File: src/rtl/hazard_pkg.sv
// Shared types and widths for the pipeline hazard/stall controller.
package hazard_pkg;

  localparam int REG_ADDR_W  = 5;
  localparam int STALL_CNT_W = 16;

  typedef enum logic {
    RUN      = 1'b0,
    MEM_WAIT = 1'b1
  } stateT;

endpackage

File: src/rtl/load_use_detect.sv
// Combinational load-use hazard comparator between the EX load and the ID consumer.
module load_use_detect
  import hazard_pkg::*;
(
  input  logic                  exMemRead,
  input  logic [REG_ADDR_W-1:0] exRt,
  input  logic [REG_ADDR_W-1:0] idRs,
  input  logic [REG_ADDR_W-1:0] idRt,
  input  logic                  idMemWrite,
  output logic                  loadUse
);

  logic rsMatch;
  logic rtMatch;

  assign rsMatch = (exRt == idRs);
  // A store's data operand is forwarded WB->MEM, so it never needs a bubble.
  assign rtMatch = (exRt == idRt) && !idMemWrite;

  assign loadUse = exMemRead && (exRt != '0) && (rsMatch || rtMatch);

endmodule

File: src/rtl/hazard_stall_ctrl.sv
// Pipeline hazard controller: memory-wait freeze, load-use bubble, branch flush.
// Optional saturating stall counter enabled by HAZARD_STALL_CNT_EN.
module hazard_stall_ctrl
  import hazard_pkg::*;
(
  input  logic                  clk,
  input  logic                  reset,
  input  logic                  ID_EX_MemRead,
  input  logic [REG_ADDR_W-1:0] ID_EX_RegisterRt,
  input  logic [REG_ADDR_W-1:0] IF_ID_RegisterRs,
  input  logic [REG_ADDR_W-1:0] IF_ID_RegisterRt,
  input  logic                  IF_ID_MemWrite,
  input  logic                  ID_BranchTaken,
  input  logic                  EX_MEM_MemAccess,
  input  logic                  mem_ready,
  output logic                  PCWrite,
  output logic                  IF_ID_Write,
  output logic                  ID_EX_Bubble,
  output logic                  IF_ID_Flush,
  output logic                  Pipe_Freeze
`ifdef HAZARD_STALL_CNT_EN
  ,
  output logic [STALL_CNT_W-1:0] stall_count
`endif
);

  stateT stateReg;
  stateT stateNext;
  logic  loadUse;
  logic  memStall;

  load_use_detect uLoadUse (
    .exMemRead  (ID_EX_MemRead),
    .exRt       (ID_EX_RegisterRt),
    .idRs       (IF_ID_RegisterRs),
    .idRt       (IF_ID_RegisterRt),
    .idMemWrite (IF_ID_MemWrite),
    .loadUse    (loadUse)
  );

  assign memStall = EX_MEM_MemAccess && !mem_ready;

  always_comb begin
    stateNext    = stateReg;
    PCWrite      = 1'b1;
    IF_ID_Write  = 1'b1;
    ID_EX_Bubble = 1'b0;
    IF_ID_Flush  = 1'b0;
    Pipe_Freeze  = 1'b0;
    // While in reset the outputs stay at their run-through values.
    if (!reset) begin
      case (stateReg)
        RUN: begin
          if (memStall) begin
            Pipe_Freeze = 1'b1;
            PCWrite     = 1'b0;
            IF_ID_Write = 1'b0;
            stateNext   = MEM_WAIT;
          end else if (loadUse) begin
            PCWrite      = 1'b0;
            IF_ID_Write  = 1'b0;
            ID_EX_Bubble = 1'b1;
          end else if (ID_BranchTaken) begin
            IF_ID_Flush = 1'b1;
          end
        end
        MEM_WAIT: begin
          if (!mem_ready) begin
            Pipe_Freeze = 1'b1;
            PCWrite     = 1'b0;
            IF_ID_Write = 1'b0;
          end else begin
            stateNext = RUN;
          end
        end
        default: stateNext = RUN;
      endcase
    end
  end

  always_ff @(posedge clk) begin
    if (reset) begin
      stateReg <= RUN;
    end else begin
      stateReg <= stateNext;
    end
  end

`ifdef HAZARD_STALL_CNT_EN
  logic [STALL_CNT_W-1:0] stallCountReg;

  always_ff @(posedge clk) begin
    if (reset) begin
      stallCountReg <= '0;
    end else if (!PCWrite && (stallCountReg != {STALL_CNT_W{1'b1}})) begin
      stallCountReg <= stallCountReg + 1'b1;
    end
  end

  assign stall_count = stallCountReg;
`endif

endmodule
File: config.mk
export PLATFORM = asap7
export DESIGN_NAME = hazard_stall_ctrl
export DESIGN_NICKNAME = d
export VERILOG_FILES = /design/src/rtl/hazard_pkg.sv /design/src/rtl/load_use_detect.sv /design/src/rtl/hazard_stall_ctrl.sv
export SDC_FILE = /design/constraint.sdc
export NUM_CORES = 1
export LEC_CHECK = 0
export CAP_MARGIN = 20
export CORE_AREA = 1 1 5.1 5.3
export CORNER = WC
export CTS_CLUSTER_DIAMETER = 40
export DETAILED_ROUTE_END_ITERATION = 16
export DIE_AREA = 0 0 6.1 6.3
export DONT_BUFFER_PORTS = 1
export SLEW_MARGIN = 20
export SYNTH_ARGS = -nofsm -noshare
export SYNTH_HDL_FRONTEND = slang
export SYNTH_SLANG_ARGS = --single-unit
File: constraint.sdc
# times in ps, capacitances in fF
create_clock -name clk -period 605 [get_ports clk]
set_input_delay 181.5 -clock clk [delete_from_list [all_inputs] [get_ports clk]]
set_output_delay 181.5 -clock clk [all_outputs]
set_load 1 [all_outputs]
==> results of run 1 <==
tightest hold or removal path: cells and delay by family, from the launching register on:
kind,cells,cell delay (ps)
buf+inv,1,19
compound gates,1,53
flops,1,73
kinds of logic (layout without fill, tap and decap cells):
family | after synthesis | count (layout)
xor+xnor | 10 | 10
compound gates | 6 | 6
buf+inv | 8 | 5
simple gates | 7 | 7
flops | 1 | 1
placed cells by master (no fill, tap or decap), drive strengths merged, types with 2 or more instances in the layout:
cell type  instances
OR5                2
XOR2              10
INV                5
OA211              3
power by group:
| group | internal, mW | switching, mW |
|---|---|---|
| combinational | 0.00280 | 0.00109 |
| clock | 0 | 0 |
| sequential | 0.00166 | 0.0000464 |
final timing paths:
path                                 end  slack, ps  depth (start not counted)
worst max-delay path             PCWrite         37                          4
worst min-delay path            stateReg        133                          2
worst max register to register  stateReg        427                          2
worst min register to register  stateReg        133                          2
through the flow:
step,instances,area [µm²]
2_1_floorplan,32,3.922
3_3_place_gp,59,4.505
3_5_place_dp,59,4.505
4_1_cts,59,4.505
5_1_grt,59,4.505
6_report,59,4.505
per-layer routing:
metal | GRT usage | vias up | wire (µm)
M1 | - | 100 | -
M2 | 0.03779 | 103 | 20
M3 | 0.04231 | 35 | 29
M4 | 0.01950 | 20 | 12
M5 | 0.03591 | 0 | 21
M6 | 0 | 0 | 0
M7 | 0 | - | 0
final cells by class:
class                           instances  area [µm²]  area share
Sequential cell                         1      0.2916     0.06472
Inverter                                5      0.2187     0.04854
Multi-Input combinational cell         23       3.120      0.6926
Tap cell                               30      0.8748      0.1942
==> flow_summary.ini, run 1 <==
[timing]
setup_violations = 0
min_period_ps = 568.5
fin_crit_sh = 0.9396
report.final.hold_viol_count = 0
worstMarginPinSlew_ps = 43.14
setup_ws_ps = 36.52
finalMaxSlewViolations = 0
max_slew_margin = 0.8652
hold_ws_ps = 132.7
setup_tns_ps = 0
finClkSkew_ps = 0
rsz0062_at_grt = no
fmax_ghz = 1.759

[place]
port_buffers = 0
gp_congestion = 0.4654
place_ws_ps = 35.10
hpwl_um = 80.50

[critical_path]
path_buf_inv = 0
cp_max_fo = 3
cpPeakStageDelay_ps = 71
path_cells = XOR2x1 -> OR5x1 -> OA21x2 -> OA33x2
startpoint = ID_EX_RegisterRt[0]
worstPathRequired_ps = 424
rr_startpoint = stateReg
path_class = in2out
end_kind = primary output
cp-start-kind = input pin
cp_slowest_cell = OR5x1
cpLargestDelayFamily = compound AO/OA/AOI/OAI gates
crit_arrival_ps = 387

[final_layout]
largest_reg_flops = 1
antenna_cells = 0
reg_top3 = stateReg: 1 flops
fin_util = 0.2747
fillers = 77
final_nets = 53
drive_gt1_frac = 0.5517
areaGrowthSynthToFinish_pct = 14.87
top_register = stateReg

[synth]
synthSimpleGateAreaFrac = 0.2045
ys_seq_elements = 1
synth.top_cell.area_share = 0.3271
yosysUniqueCellTypes = 17
synth_compound_area_frac = 0.1747
synthAdderAreaFrac = 0
synth_area_um2 = 3.922
synthTopCellsByCount = 8 x XOR2x2, 5 x INVx1, 3 x OA211x2
ys_warn_count = 1
synthFlopType = DFFHQNx1
synth_most_common_cell = XOR2x2
synth_comb_area_leader = XOR/XNOR gates
avgSynthCellArea_um2 = 0.1226
synth_xor_area_frac = 0.4164
synth.largest_area_cell = XOR2x2
syn-instance-count = 32
synth-async-reset-ratio = 0
ys_seq_area_frac = 0.07435
yosys-top-cells-area = XOR2x2 33%, OA211x2 8.9%, XOR2x1 8.9%, DFFHQNx1 7.4%, INVx1 5.6%
synth_nets = 54

[die]
chipWidth_um = 6.100
io_pins = 27
start_util = 0.2391
num_rows = 15
core-area_um2 = 16.40
die_h_um = 6.300
die_area_um2 = 38.43

[detailed_routing]
via_count = 258
drt_wl_total_um = 84
wl_per_cell_um = 1.424
drtAntennaViolNets = 0
firstDrtPassIters = 2
drcViolationCount = 0
via_per_inst = 4.373
drt_iter0_markers = 3

[clocking]
clk_pin_slew_ps = 0.1
cts_resized = 0
clk_latency_ps = 0.03
cts_setup_buffers = 0
cts_hold_buf = 0

[grt]
grt_first_pass_wirelength_um = 130
track_usage = 0.02673
grt_pass1_vias = 305
grt_max_degree = 5
grt_remaining_overflow = 0

[outcome]
status = finished, final reports clean

[power]
leakagePower_nw = 37.81
power.total_uw = 5.635
pwr_density_cell_nw_per_um2 = 1251
irDropWorstVdd_uv = 138.0

[job]
drv_cap = 0

[worst_hold_path]
hold_start = stateReg
hold_path.class = reg2reg
Note: power is estimated with default switching activity, not from simulation.
==> inputs of run 2 (changes only) <==
--- a/config.mk
+++ b/config.mk
@@ -7,4 +7,6 @@
 export LEC_CHECK = 0
 export CAP_MARGIN = 20
+export CELL_PAD_IN_SITES_DETAIL_PLACEMENT = 1
+export CELL_PAD_IN_SITES_GLOBAL_PLACEMENT = 2
 export CORE_AREA = 1 1 5.1 5.3
 export CORNER = WC
@@ -13,4 +15,5 @@
 export DIE_AREA = 0 0 6.1 6.3
 export DONT_BUFFER_PORTS = 1
+export PLACE_DENSITY_LB_ADDON = 0.1
 export SLEW_MARGIN = 20
 export SYNTH_ARGS = -nofsm -noshare
==> constraint.sdc (replaced) <==
# times in ps, capacitances in fF
create_clock -name clk -period 605 [get_ports clk]
set_input_delay 181.5 -clock clk [delete_from_list [all_inputs] [get_ports clk]]
set_output_delay 181.5 -clock clk [all_outputs]
set_load 5 [all_outputs]
==> run 2 against run 1 <==
Against the previous run:
- register-to-register slack worse by 18 ps
- utilization up 0.44 points
- via count up 8.9%
- worst setup slack worse by 26 ps
- highest routed layer unchanged
- worst hold slack better by 16 ps
- routed wire length up 7.1%
- largest power group unchanged
- largest cell class unchanged
- die area unchanged
==> flow_summary.ini, run 2 (same netlist as run 1, synthesis figures left out) <==
[timing]
fmax_ghz = 1.683
worstMarginPinSlew_ps = 86.60
max_slew_margin = 0.7294
fin_crit_sh = 0.9822
finClkSkew_ps = 0
rsz0062_at_grt = no
finalMaxSlewViolations = 0
setup_violations = 0
min_period_ps = 594.2
report.final.hold_viol_count = 0

[detailed_routing]
drt_wl_total_um = 90
drcViolationCount = 0
via_per_inst = 4.683
firstDrtPassIters = 2
wl_per_cell_um = 1.500
via_count = 281
drt_iter0_markers = 9
drtAntennaViolNets = 0

[critical_path]
rr_startpoint = stateReg
cp_slowest_cell = OA33x2
cp-start-kind = input pin
r2r-end = stateReg
worstPathRequired_ps = 424
path_cells = XOR2x1 -> OR5x1 -> OA21x2 -> OA33x2
rr_worst_depth = 2
crit_arrival_ps = 413
cpPeakStageDelay_ps = 92
cp_max_fo = 3
startpoint = ID_EX_RegisterRt[0]
crit_end = IF_ID_Write
end_kind = primary output
path_class = in2out
r2r_slack_ps = 409

[clocking]
cts_resized = 0
cts_setup_buffers = 0
clk_pin_slew_ps = 0.08
clk_latency_ps = 0.02
cts_hold_buf = 0

[place]
hpwl_um = 85.80
dpl_cell_area_um2 = 4.578
dp.cells = 60
port_buffers = 0
gp_congestion = 0.4941

[grt]
grt_remaining_overflow = 0
grt_max_degree = 5
track_usage = 0.02806
grt_first_pass_wirelength_um = 139
grt_pass1_vias = 300

[worst_hold_path]
hold_start = stateReg
worst_hold_path.num_cells = 2
hold_path.class = reg2reg

[final_layout]
drive_gt1_frac = 0.5667
final_common_cell = XOR2x2
antenna_cells = 0
fin_util = 0.2791
final_nets = 54
areaGrowthSynthToFinish_pct = 16.73
final_cell_mix = 8 x XOR2x2, 5 x INVx1, 3 x OA211x2, 2 x XOR2x1
largest_reg_flops = 1
postLayoutCellArea_um2 = 4.578
fin_cells = 60
top_register = stateReg
reg_top3 = stateReg: 1 flops
fillers = 101

[die]
chipWidth_um = 6.100
io_pins = 27
die_h_um = 6.300
core-area_um2 = 16.40
num_rows = 15
start_util = 0.2391
die_area_um2 = 38.43

[power]
leakagePower_nw = 39.23
power.total_uw = 6.316
irDropWorstVdd_uv = 281.8
pwr_density_cell_nw_per_um2 = 1380

[job]
drv_cap = 0

[outcome]
status = finished, final reports clean
==> run 2: cell types whose count changed in the layout (fill, tap and decap cells not counted) <==
cell	before	now
BUFx2	0	1
==> run 2: final cells by class <==
cell class	instances	area, µm²	share of cell area
inverters	5	0.2187	0.04777
well taps	30	0.8748	0.1911
multi-input cells	23	3.120	0.6815
flip-flops and latches	1	0.2916	0.06369
repair buffers	1	0.07290	0.01592
==> run 2: metal layers <==
metal / wire [µm] / track usage / vias up / part of all wire
M4: 9 / 0.01147 / 15 / 0.10
M2: 33 / 0.06116 / 135 / 0.37
M1: - / - / 103 / -
M5: 18 / 0.02720 / 0 / 0.20
M3: 28 / 0.04150 / 28 / 0.31
M7: 0 / 0 / - / 0
M6: 0 / 0 / 0 / 0
==> run 2: worst min-delay path by stage <==
stage,end,slack [ps]
after floorplan,stateReg,166
final,stateReg,149
after detailed placement,stateReg,148
after global routing,stateReg,154
after global placement,stateReg,147
after CTS,stateReg,149
==> run 2: through the flow <==
| stage | setup WS [ps] | hold slack, ps | TNS [ps] |
|---|---|---|---|
| 5_1_grt | 4.584 | 154.5 | 0 |
| 3_3_place_gp | 9.680 | 147.2 | 0 |
| 3_5_place_dp | 9.632 | 148.0 | 0 |
| 6_report | 10.78 | 148.9 | 0 |
| 2_1_floorplan | -15.52 | 165.8 | -15.52 |
| 4_1_cts | 9.470 | 148.5 | 0 |
==> run 2: worst max-delay path, delay by kind of cell <==
kind	cells	cell delay [ps]
compound gates	2	125
xor+xnor	1	33
simple gates	1	72
==> run 2: where the power goes <==
part,internal [mW],total (mW),switching [mW]
Combinational,0.00286,0.00460,0.00170
Sequential,0.00166,0.00172,0.0000482
Clock,0,0,0
Total,0.00453,0.00632,0.00175
==> inputs of run 3 (changes only) <==
==> constraint.sdc (replaced) <==
# times in ps, capacitances in fF
create_clock -name clk -period 540 [get_ports clk]
set_input_delay 162 -clock clk [delete_from_list [all_inputs] [get_ports clk]]
set_output_delay 162 -clock clk [all_outputs]
set_load 10 [all_outputs]
==> run 3 against run 2 <==
Against the previous run:
- the run now ends with setup timing unresolved
- die area stayed put
- global-route usage is 0.057 points higher
- critical path depth is 1 higher
- total power is 34% higher
- first-iteration DRC count is 100% lower
- worst setup slack worse by 40 ps
- sequential power is 12% higher
- cell area is 9.6% higher
- combinational power is 43% higher
- largest cell class unchanged
==> flow_summary.ini, run 3 (same netlist as run 1, synthesis figures left out) <==
[outcome]
status = complete, but fails checks
violations = setup timing

[grt]
grt_remaining_overflow = 0
track_usage = 0.02863
grt_max_degree = 5
grt_first_pass_wirelength_um = 143
grt_pass1_vias = 331

[worst_hold_path]
hold_end = stateReg
hold_path.class = reg2reg
worst_hold_path.num_cells = 2
hold_start = stateReg

[detailed_routing]
drtAntennaViolNets = 0
firstDrtPassIters = 1
drt_iter0_markers = 0
via_count = 293
via_per_inst = 4.651
wl_per_cell_um = 1.444
drt_wl_total_um = 91
drcViolationCount = 0

[critical_path]
r2r_slack_ps = 322
end_kind = primary output
cp_slowest_cell = OR5x1
r2r-end = stateReg
path_buf_inv = 1
cp-start-kind = input pin
worstPathRequired_ps = 378
cpPeakStageDelay_ps = 72
rr_startpoint = stateReg
cpLargestDelayFamily = compound AO/OA/AOI/OAI gates
crit_arrival_ps = 407
rr_worst_depth = 2
path_class = in2out
cp_max_fo = 3
path_cells = XOR2x1 -> OR5x1 -> OA21x2 -> OA33x2 -> BUFx6f

[place]
dp.cells = 63
port_buffers = 0
dpl_cell_area_um2 = 5.016
place_ws_ps = -29.44
hpwl_um = 87.80
gp_congestion = 0.4733

[final_layout]
drive_gt1_frac = 0.6061
largest_reg_flops = 1
final_common_cell = XOR2x2
top_register = stateReg
postLayoutCellArea_um2 = 5.016
final_nets = 57
areaGrowthSynthToFinish_pct = 27.88
regArea_um2 = 0.2916
fin_cells = 63
fillers = 104
antenna_cells = 0
multiInputGateArea_um2 = 3.120
final_cell_mix = 8 x XOR2x2, 5 x INVx1, 3 x OA211x2, 3 x BUFx6f, 2 x XOR2x1
reg_top3 = stateReg: 1 flops
fin_util = 0.3058

[timing]
setup_violations = 4
worstMarginPinSlew_ps = 91.29
fmax_ghz = 1.758
fin_crit_sh = 1.053
report.final.hold_viol_count = 0
hold_ws_ps = 166.1
rsz0062_at_grt = yes
finClkSkew_ps = 0
finalMaxSlewViolations = 0
min_period_ps = 568.8
max_slew_margin = 0.7147
setup_tns_ps = -75.61
setup_ws_ps = -28.84

[die]
start_util = 0.2391
io_pins = 27
die_area_um2 = 38.43
num_rows = 15
core-area_um2 = 16.40
chipWidth_um = 6.100
die_h_um = 6.300

[power]
leakagePower_nw = 52.80
power.total_uw = 8.478
irDropWorstVdd_uv = 340.1
pwr_density_cell_nw_per_um2 = 1690

[clocking]
cts_hold_buf = 0
clk_latency_ps = 0.03
cts_setup_buffers = 0
clk_pin_slew_ps = 0.09

[job]
drv_cap = 0
-- run 3: cell count changes in the layout (fill, tap and decap cells not counted) --
cell / change
BUFx6f: +3
-- run 3: cell type report --
class	count	share of cell area
multi-input cells	23	0.6221
well taps	30	0.1744
repair buffers	4	0.1017
flip-flops and latches	1	0.05814
inverters	5	0.04360
-- run 3: report_power, final --
group / switching, mW / leakage (nW) / internal (mW)
combinational: 0.00282 / 50.1 / 0.00368
sequential: 0.0000539 / 2.73 / 0.00186
clock: 0 / 0 / 0
total: 0.00288 / 52.8 / 0.00555
-- run 3: what timing repair did --
action / in CTS / in global routing
pin swaps: 1 / 0
gates cloned: 0 / 0
setup endpoints to repair: 4 / 4
hold endpoints to repair: 0 / 0
resized for setup: 0 / 0
-- run 3: worst min-delay path, cell delays in order, from the launching register on --
cell and delay [ps]:
DFFHQNx1 73, INVx1 18, OA211x2 81
-- run 3: how the worst max path moves through the flow --
stage	depth (start not counted)	to	slack [ps]	startpoint
2_1_floorplan	5	PCWrite	-68	ID_EX_RegisterRt[0]
3_3_place_gp	5	IF_ID_Write	-30	ID_EX_RegisterRt[0]
3_5_place_dp	5	IF_ID_Write	-29	ID_EX_RegisterRt[0]
4_1_cts	5	IF_ID_Write	-30	IF_ID_RegisterRs[0]
5_1_grt	5	IF_ID_Write	-33	IF_ID_RegisterRs[0]
6_report	5	IF_ID_Write	-29	IF_ID_RegisterRs[0]
-- run 3: metal layers --
metal	vias up	wire, µm	global-route usage
M1	108	-	-
M2	141	29	0.05092
M3	29	33	0.04638
M4	15	14	0.02179
M5	0	15	0.02503
M6	0	0	0
M7	-	0	0
